## config.mk

```make
export PLATFORM = asap7
export DESIGN_NAME = framebuffer_row_tx
export DESIGN_NICKNAME = d
export VERILOG_FILES = /design/src/rtl/framebuffer_row_tx_pkg.sv /design/src/rtl/uart_byte_tx.sv /design/src/rtl/framebuffer_row_tx.sv
export SDC_FILE = /design/constraint.sdc
export NUM_CORES = 1
export LEC_CHECK = 0
export ABC_AREA = 1
export BUFFER_PORTS_ARGS = -buffer_cell BUFx2_ASAP7_75t_R
export CAP_MARGIN = 20
export CORE_MARGIN = 2.5
export CORE_UTILIZATION = 40
export CORNER = TC
export DETAILED_ROUTE_END_ITERATION = 8
export MAX_ROUTING_LAYER = M5
export PLACE_DENSITY = 0.7
export SETUP_SLACK_MARGIN = 50.0
export SLEW_MARGIN = 5
export SYNTH_ARGS = -nofsm -noshare
export SYNTH_HDL_FRONTEND = slang
export SYNTH_SLANG_ARGS = --single-unit
```

## constraint.sdc

```tcl
# times in ps, capacitances in fF
create_clock -name clk_in -period 370 [get_ports clk_in]
set_clock_uncertainty 15 [all_clocks]
set_input_delay 55.5 -clock clk_in [delete_from_list [all_inputs] [get_ports clk_in]]
set_output_delay 55.5 -clock clk_in [all_outputs]
set_load 2 [all_outputs]
```

## src/rtl/framebuffer_row_tx_pkg.sv

```systemverilog
// Opcode constants and FSM state encoding for the row readback transmitter.
// READBACK_CHECKSUM_EN adds the CSUM state.
package framebuffer_row_tx_pkg;

    localparam logic [7:0] CMD_ROW_LOAD = 8'h4C;
    localparam logic [7:0] CMD_EOL      = 8'h0A;

    typedef enum logic [3:0] {
        StIdle,
        StHdr,
        StRowb,
        StFetch,
        StWait,
        StData,
        StEol,
        StFin
`ifdef READBACK_CHECKSUM_EN
        , StCsum
`endif
    } state_e;

endpackage

```

## src/rtl/uart_byte_tx.sv

```systemverilog
// 8N1 UART byte serialiser, LSB first, idle high. tx_ready is also high in the
// final tick of the stop bit so a load there chains the next start bit with no gap.
module uart_byte_tx #(
    parameter int unsigned UART_TICKS_PER_BIT = 65,
    parameter int unsigned UART_TICKS_WIDTH   = 7
) (
    input  logic       clk_in,
    input  logic       reset,
    input  logic [7:0] data,
    input  logic       load,
    output logic       tx_ready,
    output logic       tx_out
);

    localparam logic [UART_TICKS_WIDTH-1:0] LAST_TICK = UART_TICKS_WIDTH'(UART_TICKS_PER_BIT - 1);
    localparam logic [3:0]                  STOP_BIT  = 4'd9;

    logic                        active_q, active_d;
    logic [UART_TICKS_WIDTH-1:0] tick_q, tick_d;
    logic [3:0]                  bit_q, bit_d;
    logic [8:0]                  shreg_q, shreg_d;
    logic                        line_q, line_d;
    logic                        last_tick;

    assign last_tick = (tick_q == LAST_TICK);
    assign tx_ready  = !active_q || (last_tick && (bit_q == STOP_BIT));
    assign tx_out    = line_q;

    always_comb begin
        active_d = active_q;
        tick_d   = tick_q;
        bit_d    = bit_q;
        shreg_d  = shreg_q;
        line_d   = line_q;
        if (load && tx_ready) begin
            active_d = 1'b1;
            tick_d   = '0;
            bit_d    = '0;
            shreg_d  = {1'b1, data};
            line_d   = 1'b0;
        end else if (active_q) begin
            if (last_tick) begin
                tick_d = '0;
                if (bit_q == STOP_BIT) begin
                    active_d = 1'b0;
                end else begin
                    // Shifting in ones makes the stop bit fall out after the data.
                    bit_d   = bit_q + 4'd1;
                    line_d  = shreg_q[0];
                    shreg_d = {1'b1, shreg_q[8:1]};
                end
            end else begin
                tick_d = tick_q + UART_TICKS_WIDTH'(1);
            end
        end
    end

    always_ff @(posedge clk_in or negedge reset) begin
        if (!reset) begin
            active_q <= 1'b0;
            tick_q   <= '0;
            bit_q    <= '0;
            shreg_q  <= '1;
            line_q   <= 1'b1;
        end else begin
            active_q <= active_d;
            tick_q   <= tick_d;
            bit_q    <= bit_d;
            shreg_q  <= shreg_d;
            line_q   <= line_d;
        end
    end

endmodule

```

## src/rtl/framebuffer_row_tx.sv

```systemverilog
// Reads one framebuffer row from RAM and sends it as an 'L', row, data..., LF frame over UART.
// READBACK_CHECKSUM_EN inserts an XOR checksum byte (row byte and data bytes) before the LF.
module framebuffer_row_tx
    import framebuffer_row_tx_pkg::*;
#(
    parameter int unsigned UART_TICKS_PER_BIT = 65,
    parameter int unsigned UART_TICKS_WIDTH   = 7,
    parameter int unsigned BYTES_PER_ROW      = 128,
    parameter int unsigned ROW_WIDTH          = 5,
    parameter int unsigned ADDR_WIDTH         = 12
) (
    input  logic                  clk_in,
    input  logic                  reset,
    input  logic                  start,
    input  logic [ROW_WIDTH-1:0]  row,
    output logic [ADDR_WIDTH-1:0] ram_address,
    output logic                  ram_clk_enable,
    input  logic [7:0]            ram_data_in,
    output logic                  busy,
    output logic                  done,
    output logic                  tx_out
);

    localparam logic [7:0] LAST_IDX = 8'(BYTES_PER_ROW - 1);

    state_e               state_q, state_d;
    logic [ROW_WIDTH-1:0] row_q, row_d;
    logic [7:0]           idx_q, idx_d;
    logic [7:0]           byte_q, byte_d;
    logic                 busy_q, busy_d;
    logic                 done_q, done_d;
    logic                 tx_load;
    logic                 tx_ready;
    logic [7:0]           tx_data;
`ifdef READBACK_CHECKSUM_EN
    logic [7:0]           csum_q, csum_d;
`endif

    assign ram_address = ADDR_WIDTH'(row_q) * ADDR_WIDTH'(BYTES_PER_ROW) + ADDR_WIDTH'(idx_q);
    assign busy        = busy_q;
    assign done        = done_q;

    always_comb begin
        state_d        = state_q;
        row_d          = row_q;
        idx_d          = idx_q;
        byte_d         = byte_q;
        busy_d         = busy_q;
        done_d         = 1'b0;
        tx_load        = 1'b0;
        tx_data        = CMD_ROW_LOAD;
        ram_clk_enable = 1'b0;
`ifdef READBACK_CHECKSUM_EN
        csum_d         = csum_q;
`endif
        unique case (state_q)
            StIdle: begin
                if (start) begin
                    row_d   = row;
                    idx_d   = '0;
                    busy_d  = 1'b1;
                    state_d = StHdr;
`ifdef READBACK_CHECKSUM_EN
                    csum_d  = '0;
`endif
                end
            end
            StHdr: begin
                tx_data = CMD_ROW_LOAD;
                if (tx_ready) begin
                    tx_load = 1'b1;
                    state_d = StRowb;
                end
            end
            StRowb: begin
                tx_data = 8'(row_q);
                if (tx_ready) begin
                    tx_load = 1'b1;
                    state_d = StFetch;
`ifdef READBACK_CHECKSUM_EN
                    csum_d  = csum_q ^ tx_data;
`endif
                end
            end
            // Fetch and capture run while the previous byte is still on the line.
            StFetch: begin
                ram_clk_enable = 1'b1;
                state_d        = StWait;
            end
            StWait: begin
                byte_d  = ram_data_in;
                state_d = StData;
            end
            StData: begin
                tx_data = byte_q;
                if (tx_ready) begin
                    tx_load = 1'b1;
                    idx_d   = idx_q + 8'd1;
`ifdef READBACK_CHECKSUM_EN
                    csum_d  = csum_q ^ byte_q;
                    state_d = (idx_q == LAST_IDX) ? StCsum : StFetch;
`else
                    state_d = (idx_q == LAST_IDX) ? StEol : StFetch;
`endif
                end
            end
`ifdef READBACK_CHECKSUM_EN
            StCsum: begin
                tx_data = csum_q;
                if (tx_ready) begin
                    tx_load = 1'b1;
                    state_d = StEol;
                end
            end
`endif
            StEol: begin
                tx_data = CMD_EOL;
                if (tx_ready) begin
                    tx_load = 1'b1;
                    state_d = StFin;
                end
            end
            // tx_ready here means the LF stop bit is in its last tick.
            StFin: begin
                if (tx_ready) begin
                    done_d  = 1'b1;
                    busy_d  = 1'b0;
                    state_d = StIdle;
                end
            end
            default: state_d = StIdle;
        endcase
    end

    always_ff @(posedge clk_in or negedge reset) begin
        if (!reset) begin
            state_q <= StIdle;
            row_q   <= '0;
            idx_q   <= '0;
            byte_q  <= '0;
            busy_q  <= 1'b0;
            done_q  <= 1'b0;
`ifdef READBACK_CHECKSUM_EN
            csum_q  <= '0;
`endif
        end else begin
            state_q <= state_d;
            row_q   <= row_d;
            idx_q   <= idx_d;
            byte_q  <= byte_d;
            busy_q  <= busy_d;
            done_q  <= done_d;
`ifdef READBACK_CHECKSUM_EN
            csum_q  <= csum_d;
`endif
        end
    end

    uart_byte_tx #(
        .UART_TICKS_PER_BIT (UART_TICKS_PER_BIT),
        .UART_TICKS_WIDTH   (UART_TICKS_WIDTH)
    ) u_uart_byte_tx (
        .clk_in   (clk_in),
        .reset    (reset),
        .data     (tx_data),
        .load     (tx_load),
        .tx_ready (tx_ready),
        .tx_out   (tx_out)
    );

endmodule

```

==> metrics.md, run 1 <==
| Metric | Value |
|---|---|
| Drt via density | 5.791 |
| Hold path depth | 3 |
| Critical path class | reg2out |
| GPL Wtd Cong | 0.5750 |
| Detail-routed net length per standard cell | 1.640 um |
| CTS Root Cell | BUFx2 |
| Final setup violation count | 0 |
| Pwr dens | 3499 nW/um2 |
| Max Freq | 3.116 GHz |
| Die area | 235.6 um2 |
| CTS tree | done |
| Synthesized area per cell | 0.1356 um2 |
| Global-route wire length before repair | 1294 um |
| Total power | 179.7 uW |
| Crit path required time | 300 ps |
| Port bufs | 31 |
| Worst-path clk slew | 46 ps |
| Worst rel slew slack | 0.5620 |
| Worst-Margin Slew | 140.2 ps |
| Internal Pwr Total | 120.0 uW |
| Unrepaired setup endpoints after global routing | true |
| Clock sink count | 47 |
| P&R area growth vs syn | 19.84% |
| Initial core utilization | 0.4179 |
| Leak | 0.04471 uW |
| Status | finished, final reports clean |
| Seq cells post-synth | 47 |
| Sequential area share after synthesis | 0.4159 |
| Crit-path max FO | 2 |
| Share of layout cells above drive strength 1 | 0.2867 |
| Final WL | 802 um |
| Via count | 2832 |
| Hold WC Path Type | in2reg |
| Flop pwr share | 0.494 |
| Fin util | 0.5009 |
| Min Tclk post-route | 320.9 ps |
| Gate Count Post-Synth | 316 |
| Row Count | 37 |
| P_sw | 59.56 uW |
| CP Capture Type | primary output |
| Initial DRC Count | 76 |
| DPL Wire Length | 609.4 um |
| Slowest stage delay, CP | 73 ps |
| Worst skew pair latency | 58 ps |
| Total core area | 102.5 um2 |
| Largest net degree at the start of global routing | 26 |
| Switching Share | 0.3315 |
| Final slew viol count | 0 |
| Fill cells | 537 |
| Number of max-cap violations | 0 |
| Final Instance Area | 51.34 um2 |
| Clock Power Share | 0.443 |
| Comb power frac | 0.063 |
| Yosys cell types | 30 |
| I/O Pins | 32 |
| Clock buffer depth | 2 |
| Mapped cell area | 42.84 um2 |
| Cells along the critical path | NOR2x1 > AND3x2 > NAND2x1 > XOR2x2 > BUFx6f |
| DR pass1 iterations | 2 |
| Most frequent cells in the layout | DFFASRHQNx1, TIEHIx1, NAND2x1, BUFx2, INVx1 |
| YS warnings | 1 |
| CP arrival | 250 ps |
| Vias in the first global route | 2780 |
| Post-route clock period utilization | 0.8673 |
| R2R cell count | 9 |
| CTS buffer count | 5 |
| Hold Violations, Final | 0 |
| DRC Markers | 0 |
| Area post-placement | 48.17 um2 |
| Chip height | 15.35 um |
| Maximum vdd ir drop | 1909 uV |
| Worst setup SP type | register |
| Gr usage total | 0.05474 |
| H-Tree Depth | 2 |
| Nets | 430 |
| Die extent in x | 15.35 um |
| Number of routed nets with antenna violations | 0 |
| Sum Neg Setup Slack | 0 ps |
| Number of antenna diodes | 0 |
| Grt total ovfl | 0 |
| Slowest stage cell, crit path | DFFASRHQNx1 |
[through the flow]
step	worst slack [ps]	hold slack [ps]	instances
floorplan	56.17	13.83	362
global placement	44.68	44.29	456
detailed placement	36.30	44.40	456
CTS	46.22	2.328	484
global route	38.20	0.2635	489
finish	49.12	5.389	489
[cells in the mapped netlist]
cell type	instances	share of area
INVx3	2	0.0034
XOR2x2	8	0.030
BUFx6f	2	0.0068
AND2x4	1	0.0034
AND3x1	16	0.033
TIEHIx1	1	0.0010
AO21x1	26	0.053
NOR2x1	29	0.059
NOR2x2	3	0.010
XNOR2x2	2	0.0075
DFFASRHQNx1	47	0.42
AO22x1	2	0.0061
OA21x2	11	0.026
OR4x1	1	0.0024
BUFx3	2	0.0041
OAI21x1	22	0.060
AOI21x1	16	0.044
AOI211x1	1	0.0041
INVx1	39	0.040
NAND2x1	45	0.092
OR3x1	3	0.0061
NAND2x2	8	0.027
OAI22x1	1	0.0034
AOI22x1	2	0.0068
BUFx12f	1	0.0061
NOR3x1	1	0.0037
BUFx2	11	0.019
INVx2	5	0.0068
AND2x2	6	0.012
NAND3x1	2	0.0075
[final cells by class]
class | count | area (um2) | area share
flip-flops and latches | 47 | 17.82 | 0.3471
clock inverters | 2 | 0.1750 | 0.003408
inverters | 46 | 2.172 | 0.04232
repair buffers | 61 | 4.957 | 0.09656
well taps | 74 | 2.158 | 0.04203
multi-input cells | 206 | 21.43 | 0.4175
tie cells | 47 | 2.056 | 0.04005
clock buffers | 6 | 0.5686 | 0.01108
[cell families after synthesis]
kind of cell | share of synthesized area
flip-flops | 0.4159
other | 0.001021
AO/OA/AOI/OAI | 0.2032
XOR/XNOR | 0.03744
buffers and inverters | 0.08577
AND/OR/NAND/NOR | 0.2566
[power by group through the flow]
stage / clock network (uW) / registers, uW / logic (uW)
after global routing: 85.8 / 88.7 / 12.3
after floorplan: 0 / 92.4 / 3.68
final: 79.6 / 88.7 / 11.4
after global placement: 0 / 92.4 / 9.65
after detailed placement: 0 / 92.4 / 9.74
after CTS: 81.8 / 88.7 / 11.4
[state kept, by name, indices dropped and copies added (netlist names)]
| register | cells |
|---|---|
| byte_q | 8 |
| idx_q | 8 |
| u_uart_byte_tx.shreg_q | 8 |
| u_uart_byte_tx.tick_q | 7 |
| row_q | 5 |
| u_uart_byte_tx.bit_q | 4 |
| state_q | 3 |
| busy | 1 |
| done | 1 |
| u_uart_byte_tx.active_q | 1 |
| u_uart_byte_tx.tx_out | 1 |
[repair_timing]
item,4_1_cts,5_1_grt
setup endpoints to repair,22,20
setup buffers,11,5
hold endpoints to repair,21,0
gates resized for setup,4,7
hold buffers,9,0
pin swaps,4,6
[worst paths after layout]
kind	slack [ps]	from	end
worst max-delay path	49	idx_q[7]	ram_address[11]
worst min-delay path	5	row[3]	row_q[3]
min in group asynchronous	8	reset	u_uart_byte_tx.bit_q[3]
worst min register to register	42	busy	busy
max in group asynchronous	234	reset	byte_q[0]
worst max register to register	59	state_q[0]	idx_q[7]
[critical path: cells and delay by family, from the launching register on]
kind | cells | cell delay, ps
buffers and inverters | 1 | 17
AND/OR/NAND/NOR | 3 | 66
XOR/XNOR | 1 | 35
flip-flops | 1 | 73
[per-layer routing]
layer | vias to the layer above | global-route usage | routed length [um] | share of wire
M7 | - | - | 0 | 0
M6 | 0 | - | 0 | 0
M5 | 0 | 0.01463 | 30 | 0.037
M4 | 21 | 0.02096 | 77 | 0.096
M3 | 99 | 0.08709 | 404 | 0.50
M2 | 1568 | 0.08199 | 289 | 0.36
M1 | 1144 | - | - | -
Note: power is estimated with default switching activity, not from simulation.
==> run 2, diff against run 1 <==
--- a/config.mk
+++ b/config.mk
@@ -9,11 +9,12 @@
 export BUFFER_PORTS_ARGS = -buffer_cell BUFx2_ASAP7_75t_R
 export CAP_MARGIN = 20
 export CORE_MARGIN = 2.5
-export CORE_UTILIZATION = 40
+export CORE_UTILIZATION = 60
 export CORNER = TC
 export DETAILED_ROUTE_END_ITERATION = 8
 export MAX_ROUTING_LAYER = M5
-export PLACE_DENSITY = 0.7
+export PLACE_DENSITY = 0.92
+export REMOVE_ABC_BUFFERS = 1
 export SETUP_SLACK_MARGIN = 50.0
 export SLEW_MARGIN = 5
 export SYNTH_ARGS = -nofsm -noshare
==> constraint.sdc (replaced) <==
# times in ps, capacitances in fF
create_clock -name clk_in -period 330 [get_ports clk_in]
set_clock_uncertainty 15 [all_clocks]
set_input_delay 49.5 -clock clk_in [delete_from_list [all_inputs] [get_ports clk_in]]
set_output_delay 49.5 -clock clk_in [all_outputs]
set_load 2 [all_outputs]
==> run 2 against run 1 <==
Global-route usage rose by 2.9 points. Register-to-register slack worse by 22 ps. Utilization is 34 points higher.
==> metrics.md, run 2 (same netlist as run 1, synthesis figures left out) <==
| Metric | Value |
|---|---|
| Crit path required time | 266 ps (-34 ps) |
| Clock buffer depth | 2 (unchanged) |
| Initial core utilization | 0.6318 (+0.2139) |
| Hold Violations, Final | 0 (unchanged) |
| CTS buffer count | 5 (unchanged) |
| DPL Wire Length | 600.3 um (-1.5%) |
| P&R area growth vs syn | 32.64% |
| Vias in the first global route | 3100 (+12%) |
| Reg2reg end | u_uart_byte_tx.shreg_q[6] |
| Final slew viol count | 0 (unchanged) |
| Status | finished, final reports clean |
| Worst rel slew slack | 0.5150 (-0.04700) |
| Crit-path max FO | 2 (unchanged) |
| Biggest regs | byte_q: 8 flops, idx_q: 8 flops, u_uart_byte_tx.shreg_q: 8 flops |
| Number of routed nets with antenna violations | 0 (unchanged) |
| Drt via density | 6.594 (+14%) |
| H-Tree Depth | 2 (unchanged) |
| Total core area | 67.80 um2 (-34%) |
| Detail-routed net length per standard cell | 2.056 um (+25%) |
| Dpl ws | 13.22 ps (-23.08 ps) |
| Pwr dens | 3612 nW/um2 (+3.2%) |
| Worst reg2reg startpoint | u_uart_byte_tx.tick_q[1] |
| Die area | 180.9 um2 (-23%) |
| Leak | 0.05921 uW (+32%) |
| Most frequent cells in the layout | BUFx3, DFFASRHQNx1, TIEHIx1, BUFx2, NAND2x1 |
| Worst skew pair latency | 57 ps (about the same) |
| Worst-Margin Slew | 155.2 ps (+15.04 ps) |
| Die extent in x | 13.45 um (-12%) |
| Fin worst setup slack | 15.32 ps (-33.80 ps) |
| Clock sink count | 47 (unchanged) |
| Post-route clock period utilization | 0.9536 |
| Maximum vdd ir drop | 2169 uV (+14%) |
| Number of max-cap violations | 0 (unchanged) |
| Row Count | 30 (-19%) |
| Chip height | 13.45 um (-12%) |
| Min Tclk post-route | 314.7 ps |
| Number of antenna diodes | 0 (unchanged) |
| Critical path class | reg2out |
| CTS Root Cell | BUFx2 |
| DR pass1 iterations | 3 (+1) |
| Unrepaired setup endpoints after global routing | true |
| CP arrival | 250 ps (about the same) |
| Hold WC Path Type | in2async |
| Nets | 473 (+10%) |
| R2R cell count | 8 (-1) |
| Worst-path clk slew | 43 ps (-4 ps) |
| Port bufs | 31 (unchanged) |
| Via count | 3409 (+20%) |
| Final cell count without fillers | 517 (+5.7%) |
| Worst setup SP type | register |
| CTS tree | done |
| Grt total ovfl | 0 (unchanged) |
| Global-route wire length before repair | 1519 um (+17%) |
| Post-Place Cells | 447 (-2.0%) |
| I/O Pins | 32 (unchanged) |
| Final WL | 1063 um (+33%) |
| Final setup violation count | 0 (unchanged) |
| Most common cell after layout, fill and taps aside | BUFx3 |
| GPL Wtd Cong | 0.6112 (+6.3%) |
| Share of layout cells above drive strength 1 | 0.4004 (+0.1137) |
| Largest net degree at the start of global routing | 34 (+31%) |
| Initial DRC Count | 75 (-1.3%) |
| DRC Markers | 0 (unchanged) |
| CP Capture Type | primary output |
| Gr usage total | 0.08324 (+0.02850) |
| Max Freq | 3.178 GHz |
| R2R setup slack | 37 ps (-22 ps) |
-- run 2: changes by cell type in the layout (fill, tap and decap cells not counted), sizes merged --
cell	change
BUF	+44
INV	-2
-- run 2: area by class of cell --
class	count	area [um2]
tie cells	47	2.056
flip-flops and latches	47	17.82
inverters	46	2.289
well taps	60	1.750
clock buffers	7	0.7436
multi-input cells	206	22.61
repair buffers	104	9.550
fillers	215	10.98
-- run 2: where the power goes --
part	internal (uW)	total, uW	switching [uW]
Sequential	99.5	99.5	0
Combinational	3.78	13.2	9.40
Clock	38.4	92.5	54.1
-- run 2: timing repair --
action | CTS | global route
resized for setup | 29 | 28
setup buffers | 39 | 15
gates cloned | 1 | 0
endpoints found under the hold margin | 8 | 0
pin swaps | 13 | 18
hold buffers | 8 | 0
setup endpoints to repair | 37 | 39
-- run 2: critical path, stage by stage (launching register included) --
cell and delay, ps:
DFFASRHQNx1 75, NOR2x1 20, AND3x2 35, NAND2x1 12
XOR2x2 35, BUFx6f 17
-- run 2: stage by stage --
step / TNS [ps] / hold slack, ps / power (uW) / util / area, um2
finish: 0 / 0.01908 / 205.3 / 0.8381 / 56.82
global route: 0 / 1.332 / 209.3 / 0.8381 / 56.82
global placement: 0 / 43.21 / 114.2 / 0.7127 / 48.32
detailed placement: 0 / 43.35 / 114.3 / 0.7127 / 48.32
CTS: 0 / 1.273 / 201.9 / 0.8009 / 54.30
floorplan: -100.3 / 7.832 / 107.2 / - / 43.32
-- run 2: per-layer routing --
layer  part of all wire  GRT usage  routed length, um  vias up
M1                    -          -                  -     1229
M2                 0.29     0.1207                312     1866
M3                 0.55     0.1430                580      287
M4                 0.13    0.02989                143       27
M5                0.024    0.01433                 26        0
M6                    0          -                  0        0
M7                    0          -                  0        -
-- run 2: worst max-delay path by stage --
stage	startpoint	to	slack [ps]
after global routing	idx_q[7]	ram_address[11]	7
after global placement	state_q[1]	u_uart_byte_tx.shreg_q[7]	17
after detailed placement	state_q[1]	u_uart_byte_tx.shreg_q[4]	13
after CTS	idx_q[7]	ram_address[11]	21
after floorplan	u_uart_byte_tx.tick_q[0]	idx_q[0]	-19
final	idx_q[7]	ram_address[11]	15
==> run 3, diff against run 2 <==
--- a/config.mk
+++ b/config.mk
@@ -9,14 +9,14 @@
 export BUFFER_PORTS_ARGS = -buffer_cell BUFx2_ASAP7_75t_R
 export CAP_MARGIN = 20
 export CORE_MARGIN = 2.5
-export CORE_UTILIZATION = 60
+export CORE_UTILIZATION = 48
 export CORNER = TC
 export DETAILED_ROUTE_END_ITERATION = 8
 export MAX_ROUTING_LAYER = M5
-export PLACE_DENSITY = 0.92
+export PLACE_DENSITY = 0.79
 export REMOVE_ABC_BUFFERS = 1
 export SETUP_SLACK_MARGIN = 50.0
-export SLEW_MARGIN = 5
+export SLEW_MARGIN = 10
 export SYNTH_ARGS = -nofsm -noshare
 export SYNTH_HDL_FRONTEND = slang
 export SYNTH_SLANG_ARGS = --single-unit
==> run 3 against run 2 <==
Clock power decreased by 2.7%. Total power decreased by 1.3%. Sequential power about the same. Utilization down 17 points. Critical path depth did not move. Sequential share of layout area decreased by 0.22 points. Die area up 15%. Flip-flop and latch count unchanged. Routed wire length decreased by 16%. Non-clock buffer count decreased by 2. Register-to-register slack about the same. Global-route usage decreased by 1.9 points. Critical path type unchanged. Largest cell class unchanged. Largest power group unchanged.
==> metrics.md, run 3 (same netlist as run 1, synthesis figures left out) <==
| Metric | Value |
|---|---|
| DRC Markers | 0 (unchanged) |
| Max Freq | 3.219 GHz (+1.3%) |
| Row Count | 34 (+13%) |
| H-Tree Depth | 2 (unchanged) |
| Final slew viol count | 0 (unchanged) |
| Post-Place Cells | 455 (+1.8%) |
| Comb power frac | 0.064 (about the same) |
| M2 WL | 301 um (-3.5%) |
| Worst rel slew slack | 0.4903 (-0.02466) |
| CTS tree | done |
| Most common cell after layout, fill and taps aside | BUFx3 |
| Total core area | 86.26 um2 (+27%) |
| Vias in the first global route | 2923 (-5.7%) |
| Dpl ws | 28.34 ps (+15.12 ps) |
| Share of layout cells above drive strength 1 | 0.3882 (-0.01228) |
| Hold Violations, Final | 0 (unchanged) |
| Clock sink count | 47 (unchanged) |
| Min Tclk post-route | 310.7 ps (-4.031 ps) |
| CTS buffer count | 5 (unchanged) |
| Worst skew pair latency | 57 ps (about the same) |
| Unrepaired setup endpoints after global routing | true |
| Hold path start | row[4] |
| Clock buffer depth | 2 (unchanged) |
| Pwr dens | 3540 nW/um2 (-2.0%) |
| Internal Pwr Total | 141.9 uW (+0.18%) |
| Worst-path clk slew | 42 ps (about the same) |
| Crit path required time | 266 ps (about the same) |
| Global-route wire length before repair | 1380 um (-9.2%) |
| Final setup violation count | 0 (unchanged) |
| Number of antenna diodes | 0 (unchanged) |
| Detail-routed net length per standard cell | 1.714 um (-17%) |
| GPL Wtd Cong | 0.5958 (-2.5%) |
| Die extent in x | 14.45 um (+7.4%) |
| Hold WC Path Type | in2reg |
| WL M3 | 460 um (-21%) |
| Initial DRC Count | 51 (-32%) |
| Critical path class | reg2out |
| M4 WL | 105 um (-27%) |
| Post-route clock period utilization | 0.9414 (-0.01221) |
| Top routing layer used | M5 |
| Number of routed nets with antenna violations | 0 (unchanged) |
| Total power | 202.6 uW (-1.3%) |
| Maximum vdd ir drop | 2238 uV (+3.2%) |
| Worst-Margin Slew | 163.1 ps (+7.891 ps) |
| Worst setup SP type | register |
| Via count | 3178 (-6.8%) |
| Number of max-cap violations | 0 (unchanged) |
| DR pass1 iterations | 2 (-1) |
| Clock Power Share | 0.444 (-0.007) |
| Final WL | 898 um (-16%) |
| P&R area growth vs syn | 33.59% |
| Most frequent cells in the layout | BUFx3, DFFASRHQNx1, TIEHIx1, BUFx2, NAND2x1 |
| Die area | 208.7 um2 (+15%) |
| Fill cells | 413 (+92%) |
| Status | finished, final reports clean |
| Worst setup startpoint | row_q[0] |
| Fin worst setup slack | 19.35 ps (+4.031 ps) |
| Grt total ovfl | 0 (unchanged) |
| CP Capture Type | primary output |
| Drt via density | 6.065 (-8.0%) |
| Final Instance Area | 57.23 um2 (+0.72%) |
| Biggest regs | byte_q: 8 flops, idx_q: 8 flops, u_uart_byte_tx.shreg_q: 8 flops |
| Nets | 472 (-0.21%) |
| Initial core utilization | 0.4966 (-0.1352) |
| Crit-path max FO | 2 (unchanged) |
| Largest net degree at the start of global routing | 32 (-5.9%) |
| Gr usage total | 0.06446 (-0.01878) |
| P_sw | 60.58 uW (-4.6%) |
| Area post-placement | 48.55 um2 (+0.48%) |
| Port bufs | 31 (unchanged) |
| Sum Neg Setup Slack | 0 ps (unchanged) |
| DPL Wire Length | 597 um (-0.55%) |
| Chip height | 14.45 um (+7.4%) |
| CP arrival | 246 ps (-4 ps) |
| Switching Share | 0.2991 (-0.01046) |
| Leak | 0.05978 uW (+0.96%) |
| Flop pwr share | 0.491 (+0.006) |
| CTS Root Cell | BUFx2 |
| Worst reg2reg startpoint | u_uart_byte_tx.bit_q[1] |
| Final cell count without fillers | 524 (+1.4%) |
| I/O Pins | 32 (unchanged) |
run 3: stage by stage:
stage	hold slack, ps	util
floorplan	7.832	-
global placement	43.40	0.5629
detailed placement	43.98	0.5629
CTS	1.740	0.6302
global route	-0.9643	0.6635
finish	2.815	0.6635
run 3: layout make-up:
class / instances / area (um2) / share of cell area
flip-flops and latches: 47 / 17.82 / 0.3113
well taps: 68 / 1.983 / 0.03465
inverters: 46 / 2.274 / 0.03975
tie cells: 47 / 2.056 / 0.03592
repair buffers: 102 / 9.754 / 0.1704
multi-input cells: 207 / 22.60 / 0.3949
clock buffers: 7 / 0.7436 / 0.01299
run 3: worst paths after layout:
check / slack (ps) / endpoint / cells past startpoint
min reg2reg: 42 / busy / 1
max: 19 / ram_address[11] / 5
min: 3 / row_q[4] / 3
max reg2reg: 36 / idx_q[7] / 10
max in group asynchronous: 184 / row_q[2] / 3
min in group asynchronous: 9 / u_uart_byte_tx.tick_q[4] / 2
run 3: power by group through the flow:
stage | sequential [uW] | combinational (uW) | clock [uW]
after floorplan | 104 | 3.57 | 0
after global placement | 104 | 10.8 | 0
after detailed placement | 104 | 10.8 | 0
after CTS | 99.5 | 12.7 | 90.8
after global routing | 99.5 | 14.0 | 95.9
final | 99.5 | 13.0 | 90.0
run 3: what timing repair did:
item | 4_1_cts | 5_1_grt
setup endpoints to repair | 37 | 36
hold buffers | 9 | 1
setup buffers | 32 | 18
hold endpoints to repair | 9 | 1
gates resized for setup | 34 | 25
cloned | 2 | 0
pin swaps | 14 | 25
run 3: worst max-delay path: stages, from the launching register on:
cell	delay (ps)
DFFASRHQNx1	72
NOR2x1	20
AND3x2	34
NAND2x1	11
XOR2x2	34
BUFx6f	17
run 3: routing by layer:
layer,vias to the layer above,GRT usage
M7,-,-
M6,0,-
M5,0,0.01581
M4,23,0.02563
M3,184,0.1012
M2,1742,0.09860
M1,1229,-
